### src/rtl/tia_biphase_pkg.sv
// Shared definitions for the TIA two-phase clock generator and decoder:
// FSM encoding, default phase timing and the nominal period helper.
package tia_biphase_pkg;

  typedef enum logic [2:0] {
    StHunt,
    StP1,
    StGap1,
    StP2,
    StGap2
  } state_e;

  localparam int unsigned DefHighLen   = 1;
  localparam int unsigned DefGapLen    = 1;
  localparam int unsigned DefLockCount = 4;

  // One full phi1/gap/phi2/gap sequence, in master clock cycles.
  function automatic int unsigned nominal_period(input int unsigned high_len,
                                                 input int unsigned gap_len);
    return 2 * (high_len + gap_len);
  endfunction

endpackage

### src/rtl/tia_biphase_decoder_if.sv
// Phase inputs and decoded status outputs of the biphase decoder.
// master = the side that drives phi1/phi2, slave = the decoder.
interface tia_biphase_decoder_if #(
  parameter int unsigned CNT_W = 8
) ();

  logic             phi1;
  logic             phi2;
  logic             err_clr;
  logic             p1_stb;
  logic             p2_stb;
  logic             locked;
  logic             err;
  logic [CNT_W-1:0] cycles;

  modport master (
    output phi1,
    output phi2,
    output err_clr,
    input  p1_stb,
    input  p2_stb,
    input  locked,
    input  err,
    input  cycles
  );

  modport slave (
    input  phi1,
    input  phi2,
    input  err_clr,
    output p1_stb,
    output p2_stb,
    output locked,
    output err,
    output cycles
  );

endinterface

### src/rtl/tia_phase_edge.sv
// Registers one phase input and reports its rise/fall against the previous sample.
module tia_phase_edge (
  input  logic clk,
  input  logic r,
  input  logic phase,
  output logic rise,
  output logic fall
);

  logic phase_q;

  always_ff @(posedge clk or posedge r) begin
    if (r) begin
      phase_q <= 1'b0;
    end else begin
      phase_q <= phase;
    end
  end

  assign rise = phase & ~phase_q;
  assign fall = ~phase & phase_q;

endmodule

### src/rtl/tia_biphase_decoder.sv
// Checks the phi1/phi2 pair against the non-overlapping sequence and emits
// registered phase strobes, lock status, a sticky error and a locked cycle count.
module tia_biphase_decoder
  import tia_biphase_pkg::*;
#(
  parameter int unsigned HIGH_LEN   = DefHighLen,
  parameter int unsigned GAP_LEN    = DefGapLen,
  parameter int unsigned LOCK_COUNT = DefLockCount,  // must be >= 1
  parameter int unsigned CNT_W      = 8
) (
  input logic                    clk,
  input logic                    r,
  tia_biphase_decoder_if.slave   bus
);

  localparam int unsigned LenMax = (HIGH_LEN > GAP_LEN) ? HIGH_LEN : GAP_LEN;
  localparam int unsigned LenW   = $clog2(LenMax + 1);
  localparam int unsigned GoodW  = $clog2(LOCK_COUNT + 1);
  localparam logic [GoodW-1:0] GoodMax = GoodW'(LOCK_COUNT);

  state_e           state_q, state_d;
  logic [LenW-1:0]  len_q, len_d;
  logic [GoodW-1:0] good_q, good_d;
  logic             p1_stb_q, p1_stb_d;
  logic             p2_stb_q, p2_stb_d;
  logic             locked_q, locked_d;
  logic             err_q, err_d;
  logic [CNT_W-1:0] cycles_q, cycles_d;

  logic p1_rise, p1_fall, p2_rise, p2_fall;
  logic hi_done, gap_done;
  logic viol, p1_acc, p2_acc, wrap;

  tia_phase_edge u_edge_phi1 (
    .clk   (clk),
    .r     (r),
    .phase (bus.phi1),
    .rise  (p1_rise),
    .fall  (p1_fall)
  );

  tia_phase_edge u_edge_phi2 (
    .clk   (clk),
    .r     (r),
    .phase (bus.phi2),
    .rise  (p2_rise),
    .fall  (p2_fall)
  );

  // len_q counts samples after the entry sample, so the current sample is the
  // (len_q+1)-th of the state; a phase may end only when that equals its length.
  assign hi_done  = (32'(len_q) + 32'd1) == HIGH_LEN;
  assign gap_done = (32'(len_q) + 32'd1) == GAP_LEN;

  always_ff @(posedge clk or posedge r) begin
    if (r) begin
      state_q  <= StHunt;
      len_q    <= '0;
      good_q   <= '0;
      p1_stb_q <= 1'b0;
      p2_stb_q <= 1'b0;
      locked_q <= 1'b0;
      err_q    <= 1'b0;
      cycles_q <= '0;
    end else begin
      state_q  <= state_d;
      len_q    <= len_d;
      good_q   <= good_d;
      p1_stb_q <= p1_stb_d;
      p2_stb_q <= p2_stb_d;
      locked_q <= locked_d;
      err_q    <= err_d;
      cycles_q <= cycles_d;
    end
  end

  always_comb begin
    state_d = state_q;
    len_d   = len_q;
    viol    = 1'b0;
    p1_acc  = 1'b0;
    p2_acc  = 1'b0;
    wrap    = 1'b0;

    unique case (state_q)
      StHunt: begin
        if (p1_rise && !bus.phi2) begin
          state_d = StP1;
          len_d   = '0;
          p1_acc  = 1'b1;
        end
      end
      StP1: begin
        if (bus.phi2) begin
          viol = 1'b1;
        end else if (bus.phi1) begin
          if (hi_done) viol = 1'b1;
          else         len_d = len_q + LenW'(1);
        end else if (p1_fall && hi_done) begin
          state_d = StGap1;
          len_d   = '0;
        end else begin
          viol = 1'b1;
        end
      end
      StGap1: begin
        if (bus.phi1) begin
          viol = 1'b1;
        end else if (p2_rise) begin
          if (gap_done) begin
            state_d = StP2;
            len_d   = '0;
            p2_acc  = 1'b1;
          end else begin
            viol = 1'b1;
          end
        end else if (gap_done) begin
          viol = 1'b1;
        end else begin
          len_d = len_q + LenW'(1);
        end
      end
      StP2: begin
        if (bus.phi1) begin
          viol = 1'b1;
        end else if (bus.phi2) begin
          if (hi_done) viol = 1'b1;
          else         len_d = len_q + LenW'(1);
        end else if (p2_fall && hi_done) begin
          state_d = StGap2;
          len_d   = '0;
        end else begin
          viol = 1'b1;
        end
      end
      StGap2: begin
        if (bus.phi2) begin
          viol = 1'b1;
        end else if (p1_rise) begin
          if (gap_done) begin
            state_d = StP1;
            len_d   = '0;
            p1_acc  = 1'b1;
            wrap    = 1'b1;
          end else begin
            viol = 1'b1;
          end
        end else if (gap_done) begin
          viol = 1'b1;
        end else begin
          len_d = len_q + LenW'(1);
        end
      end
      default: begin
        state_d = StHunt;
        len_d   = '0;
      end
    endcase

    if (viol) begin
      state_d = StHunt;
      len_d   = '0;
    end
  end

  always_comb begin
    good_d = good_q;
    if (viol) begin
      good_d = '0;
    end else if (wrap && good_q != GoodMax) begin
      good_d = good_q + GoodW'(1);
    end

    // Lock follows the saturated good count, so it rises with the strobe that completes it.
    locked_d = (good_d == GoodMax);
    p1_stb_d = p1_acc;
    p2_stb_d = p2_acc;
    cycles_d = cycles_q + CNT_W'(p1_acc & locked_q);
    // Overlap is flagged even while hunting; a new violation beats err_clr.
    err_d    = viol | (bus.phi1 & bus.phi2) | (err_q & ~bus.err_clr);
  end

  assign bus.p1_stb = p1_stb_q;
  assign bus.p2_stb = p2_stb_q;
  assign bus.locked = locked_q;
  assign bus.err    = err_q;
  assign bus.cycles = cycles_q;

endmodule
### src/flat_wrapper.sv
// flat-port wrapper written by rule: the top's interface ports become plain ports
module tia_biphase_decoder_flat import tia_biphase_pkg::*;
#(
  parameter int unsigned HIGH_LEN   = DefHighLen,
  parameter int unsigned GAP_LEN    = DefGapLen,
  parameter int unsigned LOCK_COUNT = DefLockCount,                 
  parameter int unsigned CNT_W      = 8
)
  (clk, r, bus_phi1, bus_phi2, bus_err_clr, bus_p1_stb, bus_p2_stb, bus_locked, bus_err, bus_cycles);
  tia_biphase_decoder_if #(.CNT_W(CNT_W)) bus_i ();
  input logic clk;
  input logic r;
  input wire logic [$bits(bus_i.phi1)-1:0] bus_phi1;
  input wire logic [$bits(bus_i.phi2)-1:0] bus_phi2;
  input wire logic [$bits(bus_i.err_clr)-1:0] bus_err_clr;
  output wire logic [$bits(bus_i.p1_stb)-1:0] bus_p1_stb;
  output wire logic [$bits(bus_i.p2_stb)-1:0] bus_p2_stb;
  output wire logic [$bits(bus_i.locked)-1:0] bus_locked;
  output wire logic [$bits(bus_i.err)-1:0] bus_err;
  output wire logic [$bits(bus_i.cycles)-1:0] bus_cycles;
  assign bus_i.phi1 = bus_phi1;
  assign bus_i.phi2 = bus_phi2;
  assign bus_i.err_clr = bus_err_clr;
  assign bus_p1_stb = bus_i.p1_stb;
  assign bus_p2_stb = bus_i.p2_stb;
  assign bus_locked = bus_i.locked;
  assign bus_err = bus_i.err;
  assign bus_cycles = bus_i.cycles;
  tia_biphase_decoder #(.HIGH_LEN(HIGH_LEN), .GAP_LEN(GAP_LEN), .LOCK_COUNT(LOCK_COUNT), .CNT_W(CNT_W)) u_core (.clk(clk), .r(r), .bus(bus_i));
endmodule
### config.mk
export PLATFORM = asap7
export DESIGN_NAME = tia_biphase_decoder_flat
export DESIGN_NICKNAME = d
export VERILOG_FILES = /design/src/rtl/tia_biphase_pkg.sv /design/src/rtl/tia_biphase_decoder_if.sv /design/src/rtl/tia_phase_edge.sv /design/src/rtl/tia_biphase_decoder.sv /design/src/flat_wrapper.sv
export SDC_FILE = /design/constraint.sdc
export NUM_CORES = 1
export LEC_CHECK = 0
export BUFFER_PORTS_ARGS = -buffer_cell BUFx2_ASAP7_75t_R
export CAP_MARGIN = 25
export CORE_MARGIN = 1.5
export CORE_UTILIZATION = 35
export CORNER = WC
export CTS_CLUSTER_SIZE = 28
export DETAILED_ROUTE_END_ITERATION = 8
export HOLD_SLACK_MARGIN = 8.0
export PLACE_DENSITY = 0.67
export SYNTH_ARGS = -nofsm -noshare
export SYNTH_HDL_FRONTEND = slang
export SYNTH_HIERARCHICAL = 1
export SYNTH_MINIMUM_KEEP_SIZE = 0
export SYNTH_SLANG_ARGS = --single-unit
### constraint.sdc
# times in ps, capacitances in fF
create_clock -name clk -period 380 [get_ports clk]
set_input_delay 19 -clock clk [delete_from_list [all_inputs] [get_ports clk]]
set_output_delay 19 -clock clk [all_outputs]
set_load 1 [all_outputs]
# After elaboration in Yosys (flattened, before gate mapping)
# Index checks and enable logic that the tools add are counted.
# word_totals
register_bits	21
latch_bits	0
ramBits	0
mem_bits_ro	0
in_bits	5
out_inout_bits	12
memories	0
# op_classes
addsub	4
n_mul	0
n_div	0
order_cmp	0
eq_ne	22
shifts	0
n_mux	53
bitwise_logic	14
n_reduce_logical	8
# op_table
op	count
$mux W3	16
$mux W1	33
$eq A32 B1 Y1 const B	1
$ne A3 B1 Y1 const B	7
$ne A3 B2 Y1 const B	6
$pmux W3 S5	1
$reduce_and A13 Y1	1
$add A8 B8 Y8	1
$ne A4 B2 Y1 const B	2
$and A1 B1 Y1	7
$reduce_and A7 Y1	1
$eq A3 B2 Y1 const B	2
$eq A3 B3 Y1 const B	2
$not A1 Y1	5
$pmux W1 S5	1
$logic_and A1 B1 Y1	4
$pmux W1 S4	1
$add A3 B1 Y3 const B	1
$eq A3 B1 Y1 const B	1
$logic_not A3 Y1	1
$ne A3 B3 Y1 const B	1
$add A1 B1 Y2 const B	1
$or A1 B1 Y1	2
$pmux W1 S2	1
other kinds (2)	2

# Logic depth before layout (Yosys ltp)
# Gate-level depths: netlist (run 1).
# depth
ltp_word	10
ltp_mapped	6
ltp_nobuf	5

# Hierarchy
# Netlist (run 1), hierarchy kept.
# modules_own_cells
mod	n_inst	cells_each	area_each_um2
tia_biphase_decoder	1	95	13.953
tia_phase_edge	2	5	0.700

# Worst setup path after synthesis (run 1)
# OpenSTA, ideal clock, no wires.
# synth_path
path_type	reg2reg
from	register u_core.cycles_q[1] (netlist: u_core/bus.cycles[1])
to	register u_core.cycles_q[7] (netlist: u_core/bus.cycles[7])
arrival_time_ps	352.2
t_required_ps	342.7
slack_ps	-9.5
stages_incl_launch_ff	5
period_less_slack_ps	389.5
path_cell_list	DFFASRHQNx1 -> OR4x1 -> OR5x2 -> OR4x1 -> XNOR2x1
# synth_via
elab_chain_len	1
# synth_rtl
element	line	text
start, declared	tia_biphase_decoder.sv:28	logic [CNT_W-1:0] cycles_q, cycles_d;
start signal, assigned	tia_biphase_decoder.sv:73	cycles_q <= cycles_d;
$add A8 B8 Y8	tia_biphase_decoder.sv:178	cycles_d = cycles_q + CNT_W'(p1_acc & locked_q);
net u_core.cycles_d[7]	tia_biphase_decoder.sv:28	
# The timed path passes the listed nets, and every way through them passes these cells.
# A chain may end at the register's enable or synchronous reset.

# Worst setup path after layout (run 1)
# layout_path
from	register u_core.state_q[2]
to	register u_core.locked_q (netlist: u_core/bus.locked)
# layout_via
elab_chain_len	6
# layout_rtl
element	line	text
start, declared	tia_biphase_decoder.sv:21	state_e state_q, state_d;
start signal, assigned	tia_biphase_decoder.sv:57	state_q <= StHunt;
start signal, assigned	tia_biphase_decoder.sv:66	state_q <= state_d;
$eq A3 B3 Y1	tia_biphase_decoder.sv:85	unique case (state_q)
$mux W1	tia_biphase_decoder.sv:85	
$logic_and A1 B1 Y1	tia_biphase_decoder.sv:170	end else if (wrap && good_q != GoodMax) begin
$mux W3	tia_biphase_decoder.sv:170	
$mux W3 (*)	tia_biphase_decoder.sv:168	if (viol) begin
$eq A3 B3 Y1 (*)	tia_biphase_decoder.sv:175	locked_d = (good_d == GoodMax);
end signal, assigned	tia_biphase_decoder.sv:71	locked_q <= locked_d;
end, declared	tia_biphase_decoder.sv:26	logic locked_q, locked_d;
# Every way passes the cells marked *; elsewhere a longest branch is shown, timed or not.

==> summary.md, run 1 <==
| Metric | Value |
|---|---|
| Tot Pwr | just over 100 µW |
| Crit-path cells | INVx1, AND5x1, AND4x1, OA211x2 |
| XOR/XNOR Fraction of Synth Area | roughly 8.5% |
| Sequential-to-total area share from yosys stat | 49.4% |
| Via count | 1047 |
| CP Capture Type | flop |
| Clock root cell | BUFx2 |
| Cell count after synthesis | around 110 |
| Kind of critical path | reg2reg |
| Hold Fails Final Rpt | 0 |
| Worst relative slew slack | 28.0% |
| Fmax | around 2700 MHz |
| WP data required | about 420 ps |
| Worst-path clk slew | 52 ps |
| Die Width | 9.62 µm |
| CP Max Fanout | 6 |
| Pre-Repair DR Iteration Count | 2 |
| Fillers | 225 |
| Syn Std Cell Area | 15.4 µm² |
| Power Density | ~5100 nW/µm² |
| # IOs | 17 |
| Worst-skew pair later-pin latency | 68 ps |
| Die H | around 9.6 µm |
| Die area | around 93 µm² |
| Area fraction in compound gates after synthesis | around 9.0% |
| Critical path's top delay family | simple AND/OR/NAND/NOR gates |
| CTS HTree Levels | 1 |
| Outcome | complete, no violations |
| Post-synthesis adder-cell area fraction | 0% |
| Clock Sinks | 20 |
| Post-DRT Antenna Nets | 0 |
| CP arrival | between 400 and 500 ps |
| Worst Skew | 6.86 ps |
| Number of max-cap violations | 0 |
| Pins Over Slew Limit | 0 |
| Leak pwr | around 0.21 µW |
| # port buffers | 16 |
| Total GRT Usage | 3.87% |
| CP bufs+invs | 1 |
| Largest family of logic cells by synthesized area | simple AND/OR/NAND/NOR gates |
| Detailed-route wire length | roughly 270 µm |
| Initial DRC count | 35 |
| Synth warnings | 35 |
| CTS max path bufs | 2 |
| Hold Path Class | in2reg |
| Row cnt | 24 |
| VDD IR max | approximately 1.5 mV |
| Wirelength per Cell | between 1 and 1.5 µm |
| Actual slew at the worst max-slew pin | about 230 ps |
| Final min period | 370 ps |
| Core Util, Final | between 40 and 50% |
| Core Region | 42.7 µm² |
| Total gr overflow | 0 |
| CTS tree | done |
| Final setup viols | 0 |
| Vias per std cell | between 5 and 6 |
| Unrepaired setup endpoints after global routing | yes |
| Final GP Congestion | between 0.4 and 0.5 |
| Simple-gate portion of the synthesized area | 23.6% |
| Area Overhead vs Synth | 32.9% |
| Syn Area/Cell | 0.146 µm² |
| HPWL after DPL | slightly above 200 µm |
| Worst hold path depth | 3 |
| DRC | 0 |
| Worst Reg-to-Reg Cells | 4 |
| Number of buffers created by CTS | 3 |
| Fraction of the cycle the final worst path needs | a little over nine tenths |
| # diodes | 0 |
| First-pass GRT wire length | approximately 450 µm |
| Count of cell types in the netlist | 27 |
| Final #Nets | between 150 and 200 |
| Yosys reg bits | 20 |
| CP startpoint kind | flop |
| Worst path depth | 4 |
| Largest net degree at the start of global routing | 19 |
| Cts repair resizes | 0 |
| Slowest CP cell | DFFASRHQNx1 |
| Share of cells above drive strength 1 | 37.5% |
| Starting Density | a little over a third |
| Crit-path max cell delay | ~130 ps |
| Vias in the first global route | 1007 |
==> where the power goes <==
group,internal [µW],total [µW],switching [µW]
Clock,6.41,20.7,14.2
Combinational,20.8,43.2,22.2
Sequential,37.4,39.8,2.36
Total,64.7,104,38.8
==> cells in the mapped netlist (all sizes together) <==
master     count  area, µm²
AOI211         1      0.175
NAND2          3      0.321
OA21           1      0.102
OR3            4      0.350
OR4            5      0.510
INV           23       1.01
NOR2           7      0.612
AO21           2      0.175
OA22           1      0.146
AND4           5      0.510
AND2           5      0.554
XOR2           1      0.160
BUF            4      0.321
DFFASRHQN     20       7.58
OA211          3      0.350
TIEHI          3      0.131
AOI221         1      0.204
NAND3          1      0.160
OAI21          2      0.233
OR5            1      0.131
AND3           4      0.350
XNOR2          7       1.15
AND5           1      0.117
==> registers in the layout (all words and copies together), names as in the netlist <==
signal,count
u_core/bus.cycles,8
u_core/state_q,3
u_core/u_edge_phi1/phase_q,1
u_core/bus.p2_stb,1
u_core/good_q,3
u_core/bus.err,1
u_core/u_edge_phi2/phase_q,1
u_core/bus.locked,1
u_core/bus.p1_stb,1
==> routing by layer <==
metal  vias up  GRT usage (%)  wire length [µm]
M1         426              -                 -
M2         561           7.96               102
M3          45           8.14               141
M4          15           1.32                17
M5           0           1.32                 8
M6           0              0                 0
M7           -              0                 0
==> worst paths after layout <==
path                            slack (ps)                          to                  from
worst min-delay path                    11  u_core/u_edge_phi1/phase_q              bus_phi1
max in group asynchronous              272        u_core/bus.cycles[1]                     r
worst max register to register          10           u_core/bus.locked     u_core/state_q[2]
worst min register to register          99        u_core/bus.cycles[7]  u_core/bus.cycles[7]
min in group asynchronous               26  u_core/u_edge_phi1/phase_q                     r
worst max-delay path                    10           u_core/bus.locked     u_core/state_q[2]
==> timing repair <==
action / in CTS / in global routing
setup buffers: 0 / 5
hold buffers: 10 / 0
endpoints found under the hold margin: 6 / 0
setup endpoints to repair: 0 / 11
==> layout by cell type (no fill, tap or decap), drive strengths merged <==
master | synthesis | layout
AND4 | 5 | 5
NAND2 | 3 | 3
OAI21 | 2 | 2
AO21 | 2 | 2
BUF | 4 | 42
OR4 | 5 | 5
OA211 | 3 | 3
OA21 | 1 | 1
XNOR2 | 7 | 7
OR3 | 4 | 4
AND3 | 4 | 4
INV | 23 | 23
XOR2 | 1 | 1
AOI221 | 1 | 1
NOR2 | 7 | 7
DFFASRHQN | 20 | 20
NAND3 | 1 | 1
OA22 | 1 | 1
OR5 | 1 | 1
TIEHI | 3 | 20
AOI211 | 1 | 1
AND2 | 5 | 5
AND5 | 1 | 1
==> final cells by class <==
cell class / count / area [µm²] / area share (%)
Tie cell: 20 / 0.875 / 4.29
Sequential cell: 20 / 7.58 / 37.2
Multi-Input combinational cell: 55 / 6.31 / 31.0
Inverter: 23 / 1.01 / 4.93
Tap cell: 48 / 1.40 / 6.86
Timing Repair Buffer: 39 / 3.00 / 14.7
Clock buffer: 3 / 0.219 / 1.07
==> stage by stage <==
stage / std cells / worst slack, ps / cell area [µm²] / TNS (ps) / hold WS (ps)
6_report: 208 / 10.5 / 20.4 / 0 / 11.5
3_3_place_gp: 190 / 10.3 / 18.9 / 0 / 27.6
4_1_cts: 203 / 0.605 / 19.9 / 0 / 11.3
2_1_floorplan: 122 / -1.87 / 16.1 / -1.87 / -3.09
5_1_grt: 208 / -2.19 / 20.4 / -3.07 / 9.44
3_5_place_dp: 190 / 6.41 / 18.9 / 0 / 28.2
==> cell families (layout without fill, tap and decap cells) <==
family / Yosys count / count (layout)
buffers and inverters: 27 / 65
XOR/XNOR: 8 / 8
flip-flops: 20 / 20
AO/OA/AOI/OAI: 11 / 11
other: 3 / 20
AND/OR/NAND/NOR: 36 / 36
==> worst min-delay path, cell delays in order <==
cell	delay (ps)
BUFx2	23
BUFx2	37
BUFx2	33
Note: power is estimated with default switching activity, not from simulation.
==> inputs of run 2 (changes only) <==
ABC_CLOCK_PERIOD_IN_PS = 380   (was default)
CORE_UTILIZATION = 51   (was 35)
PLACE_DENSITY = 0.86   (was 0.67)
==> run 2 against run 1 <==
Net effect:
- critical path type unchanged
- via count increased by 4.0%
- critical endpoint is now u_core/bus.cycles[5]
- setup slack got worse by 0.42 ps
- final cell count decreased by 5.3%
==> summary.md, run 2 (synthesis results as in run 1) <==
| Metric | Value |
|---|---|
| Area Overhead vs Synth | 30.7% |
| Most common cell after layout, fill and taps aside | BUFx2 |
| Share of cells above drive strength 1 | 38.4% (+0.86 points) |
| Hold Fails Final Rpt | 0 (unchanged) |
| Via count | 1089 (+4.0%) |
| CP startpoint kind | flop |
| Clock root cell | BUFx2 |
| CTS HTree Levels | 1 (unchanged) |
| Worst Skew | 6.05 ps (-0.811 ps) |
| CP arrival | 413 ps (about the same) |
| Hold Path Class | in2reg |
| Slowest CP cell | DFFASRHQNx1 |
| Pins Over Slew Limit | 0 (unchanged) |
| # IOs | 17 (unchanged) |
| DRC | 0 (unchanged) |
| Worst path depth | 5 (+1) |
| Critical path origin | u_core/state_q[0] |
| Number of max-cap violations | 0 (unchanged) |
| Post-DRT Antenna Nets | 0 (unchanged) |
| Leak pwr | 0.210 µW (-0.78%) |
| Core Util, Final | 71.7% (+24 points) |
| HPWL after DPL | 203 µm (-2.2%) |
| Switching share of power | 36.6% (-0.79 points) |
| Fmax | 2700 MHz (-0.11%) |
| Outcome | complete, no violations |
| CP Max Fanout | 5 (-1) |
| CP Capture Type | flop |
| CP bufs+invs | 1 (unchanged) |
| Total gr overflow | 0 (unchanged) |
| Worst relative slew slack | 26.2% (-1.8 points) |
| Comb pwr share | 36.5% (-5.2 points) |
| Vias per std cell | 5.53 (+9.8%) |
| Die Width | 8.49 µm (-12%) |
| FF-to-FF Start | u_core/state_q[0] |
| Number of buffers created by CTS | 3 (unchanged) |
| Part of the power in registers | 38.0% (-0.4 points) |
| # port buffers | 16 (unchanged) |
| Detailed-route wire length | 285 µm (+5.9%) |
| Largest net degree at the start of global routing | 19 (unchanged) |
| Worst-path clk slew | 52 ps (about the same) |
| Pre-Repair DR Iteration Count | 2 (unchanged) |
| Wirelength per Cell | 1.45 µm (+12%) |
| Final GP Congestion | 0.486 (-2.7%) |
| CTS tree | done |
| Power Density | 5470 nW/µm² (+7.5%) |
| Row cnt | 19 (-21%) |
| Crit path to | u_core/bus.cycles[5] |
| Actual slew at the worst max-slew pin | 236 ps (+5.69 ps) |
| Die H | 8.49 µm (-12%) |
| CTS max path bufs | 2 (unchanged) |
| Crit-path max cell delay | 127 ps (-3 ps) |
| R2R Setup Slk | 10 ps (about the same) |
| Worst hold path depth | 3 (unchanged) |
| Total GRT Usage | 5.42% (+1.5 points) |
| Max reg flops | 8 (unchanged) |
| Worst-skew pair later-pin latency | 68 ps (about the same) |
| Vias in the first global route | 1080 (+7.2%) |
| Most frequent cells in the layout | BUFx2 (39), INVx1 (22), DFFASRHQNx1 (20), TIEHIx1 (20), NOR2x1 (6) |
| Clock power share | 25.4% (+5.5 points) |
| Finished Cell Area | 20.1 µm² (-1.6%) |
| Internal power | 69.3 µW (+7.1%) |
| Inst Count DP | 179 (-5.8%) |
| Worst Reg-to-Reg Cells | 5 (+1) |
| Final min period | 370 ps (+0.417 ps) |
| Critical path's top delay family | simple AND/OR/NAND/NOR gates |
| Starting Density | 54.9% (+19 points) |
| Core Region | 28.0 µm² (-34%) |
| Clock Sinks | 20 (unchanged) |
| WP data required | 423 ps (about the same) |
| Final setup viols | 0 (unchanged) |
| Initial DRC count | 51 (+46%) |
| Worst reg2reg endpoint | u_core/bus.cycles[5] |
| Fraction of the cycle the final worst path needs | 97.4% (+0.11 points) |
| Final #Nets | 165 (-1.2%) |
| Kind of critical path | reg2reg |
| # diodes | 0 (unchanged) |
| First-pass GRT wire length | 492 µm (+10%) |
| Die area | 72.0 µm² (-22%) |
| Non-Filler Instances | 197 (-5.3%) |
| VDD IR max | 4.11 mV (+180%) |
| Net switching power figure | 40.2 µW (+3.5%) |
| Cell Area, Placed | 18.6 µm² (-1.8%) |
| Crit-path cells | NAND2x2, OR5x2, BUFx2, OAI21x1, AND2x2 |
## run 2: changes by cell type in the layout (fill, tap and decap cells not counted), sizes merged
cell,before,now
BUF,42,41
## run 2: per-layer routing
metal | vias to the layer above | wire (µm) | track usage, %
M6 | 0 | 0 | 0
M4 | 15 | 18 | 0.822
M2 | 595 | 98 | 11.2
M5 | 0 | 17 | 2.68
M3 | 56 | 150 | 11.6
M7 | - | 0 | 0
M1 | 423 | - | -
## run 2: worst min path at each step
stage / startpoint / slack, ps / end
5_1_grt: bus_phi1 / 12 / u_core/u_edge_phi1/phase_q
3_3_place_gp: r / 28 / u_core/u_edge_phi1/phase_q
2_1_floorplan: r / -3 / u_core/u_edge_phi1/phase_q
6_report: bus_phi1 / 14 / u_core/u_edge_phi1/phase_q
4_1_cts: bus_phi1 / 9 / u_core/u_edge_phi1/phase_q
3_5_place_dp: r / 29 / u_core/u_edge_phi2/phase_q
## run 2: area by class of cell
cell class / instances / area [µm²]
Sequential cell: 20 / 7.58
Inverter: 23 / 1.02
Clock buffer: 4 / 0.394
Tie cell: 20 / 0.875
Multi-Input combinational cell: 55 / 6.37
Fill cell: 134 / 7.92
Timing Repair Buffer: 37 / 2.71
Tap cell: 38 / 1.11
## run 2: power by group through the flow
stage | Sequential, µW | Combinational [µW] | Clock [µW]
2_1_floorplan | 40.4 | 29.8 | 0
3_3_place_gp | 42.7 | 32.7 | 0
3_5_place_dp | 42.9 | 33.6 | 0
4_1_cts | 41.8 | 35.0 | 28.1
5_1_grt | 42.1 | 41.9 | 29.1
6_report | 41.7 | 40.1 | 27.9
## run 2: worst reg2reg max path: stages (launching register included)
cell         delay (ps)
DFFASRHQNx1         127
NAND2x2              33
OR5x2                94
BUFx2                39
OAI21x1              18
AND2x2               33
## run 2: timing repair
item | CTS | global route
gates resized for setup | 0 | 2
hold buffers | 10 | 0
setup buffers | 0 | 4
endpoints found under the setup margin | 0 | 10
hold endpoints to repair | 6 | 0
## run 2: metrics by stage
step / TNS [ps] / power (µW) / hold WS [ps] / setup WS, ps
3_5_place_dp: 0 / 76.5 / 29.0 / 7.95
2_1_floorplan: -1.87 / 70.2 / -3.09 / -1.87
4_1_cts: 0 / 105 / 8.82 / 4.38
3_3_place_gp: 0 / 75.5 / 28.3 / 13.3
5_1_grt: -3.60 / 113 / 12.3 / -1.43
6_report: 0 / 110 / 13.7 / 10.1
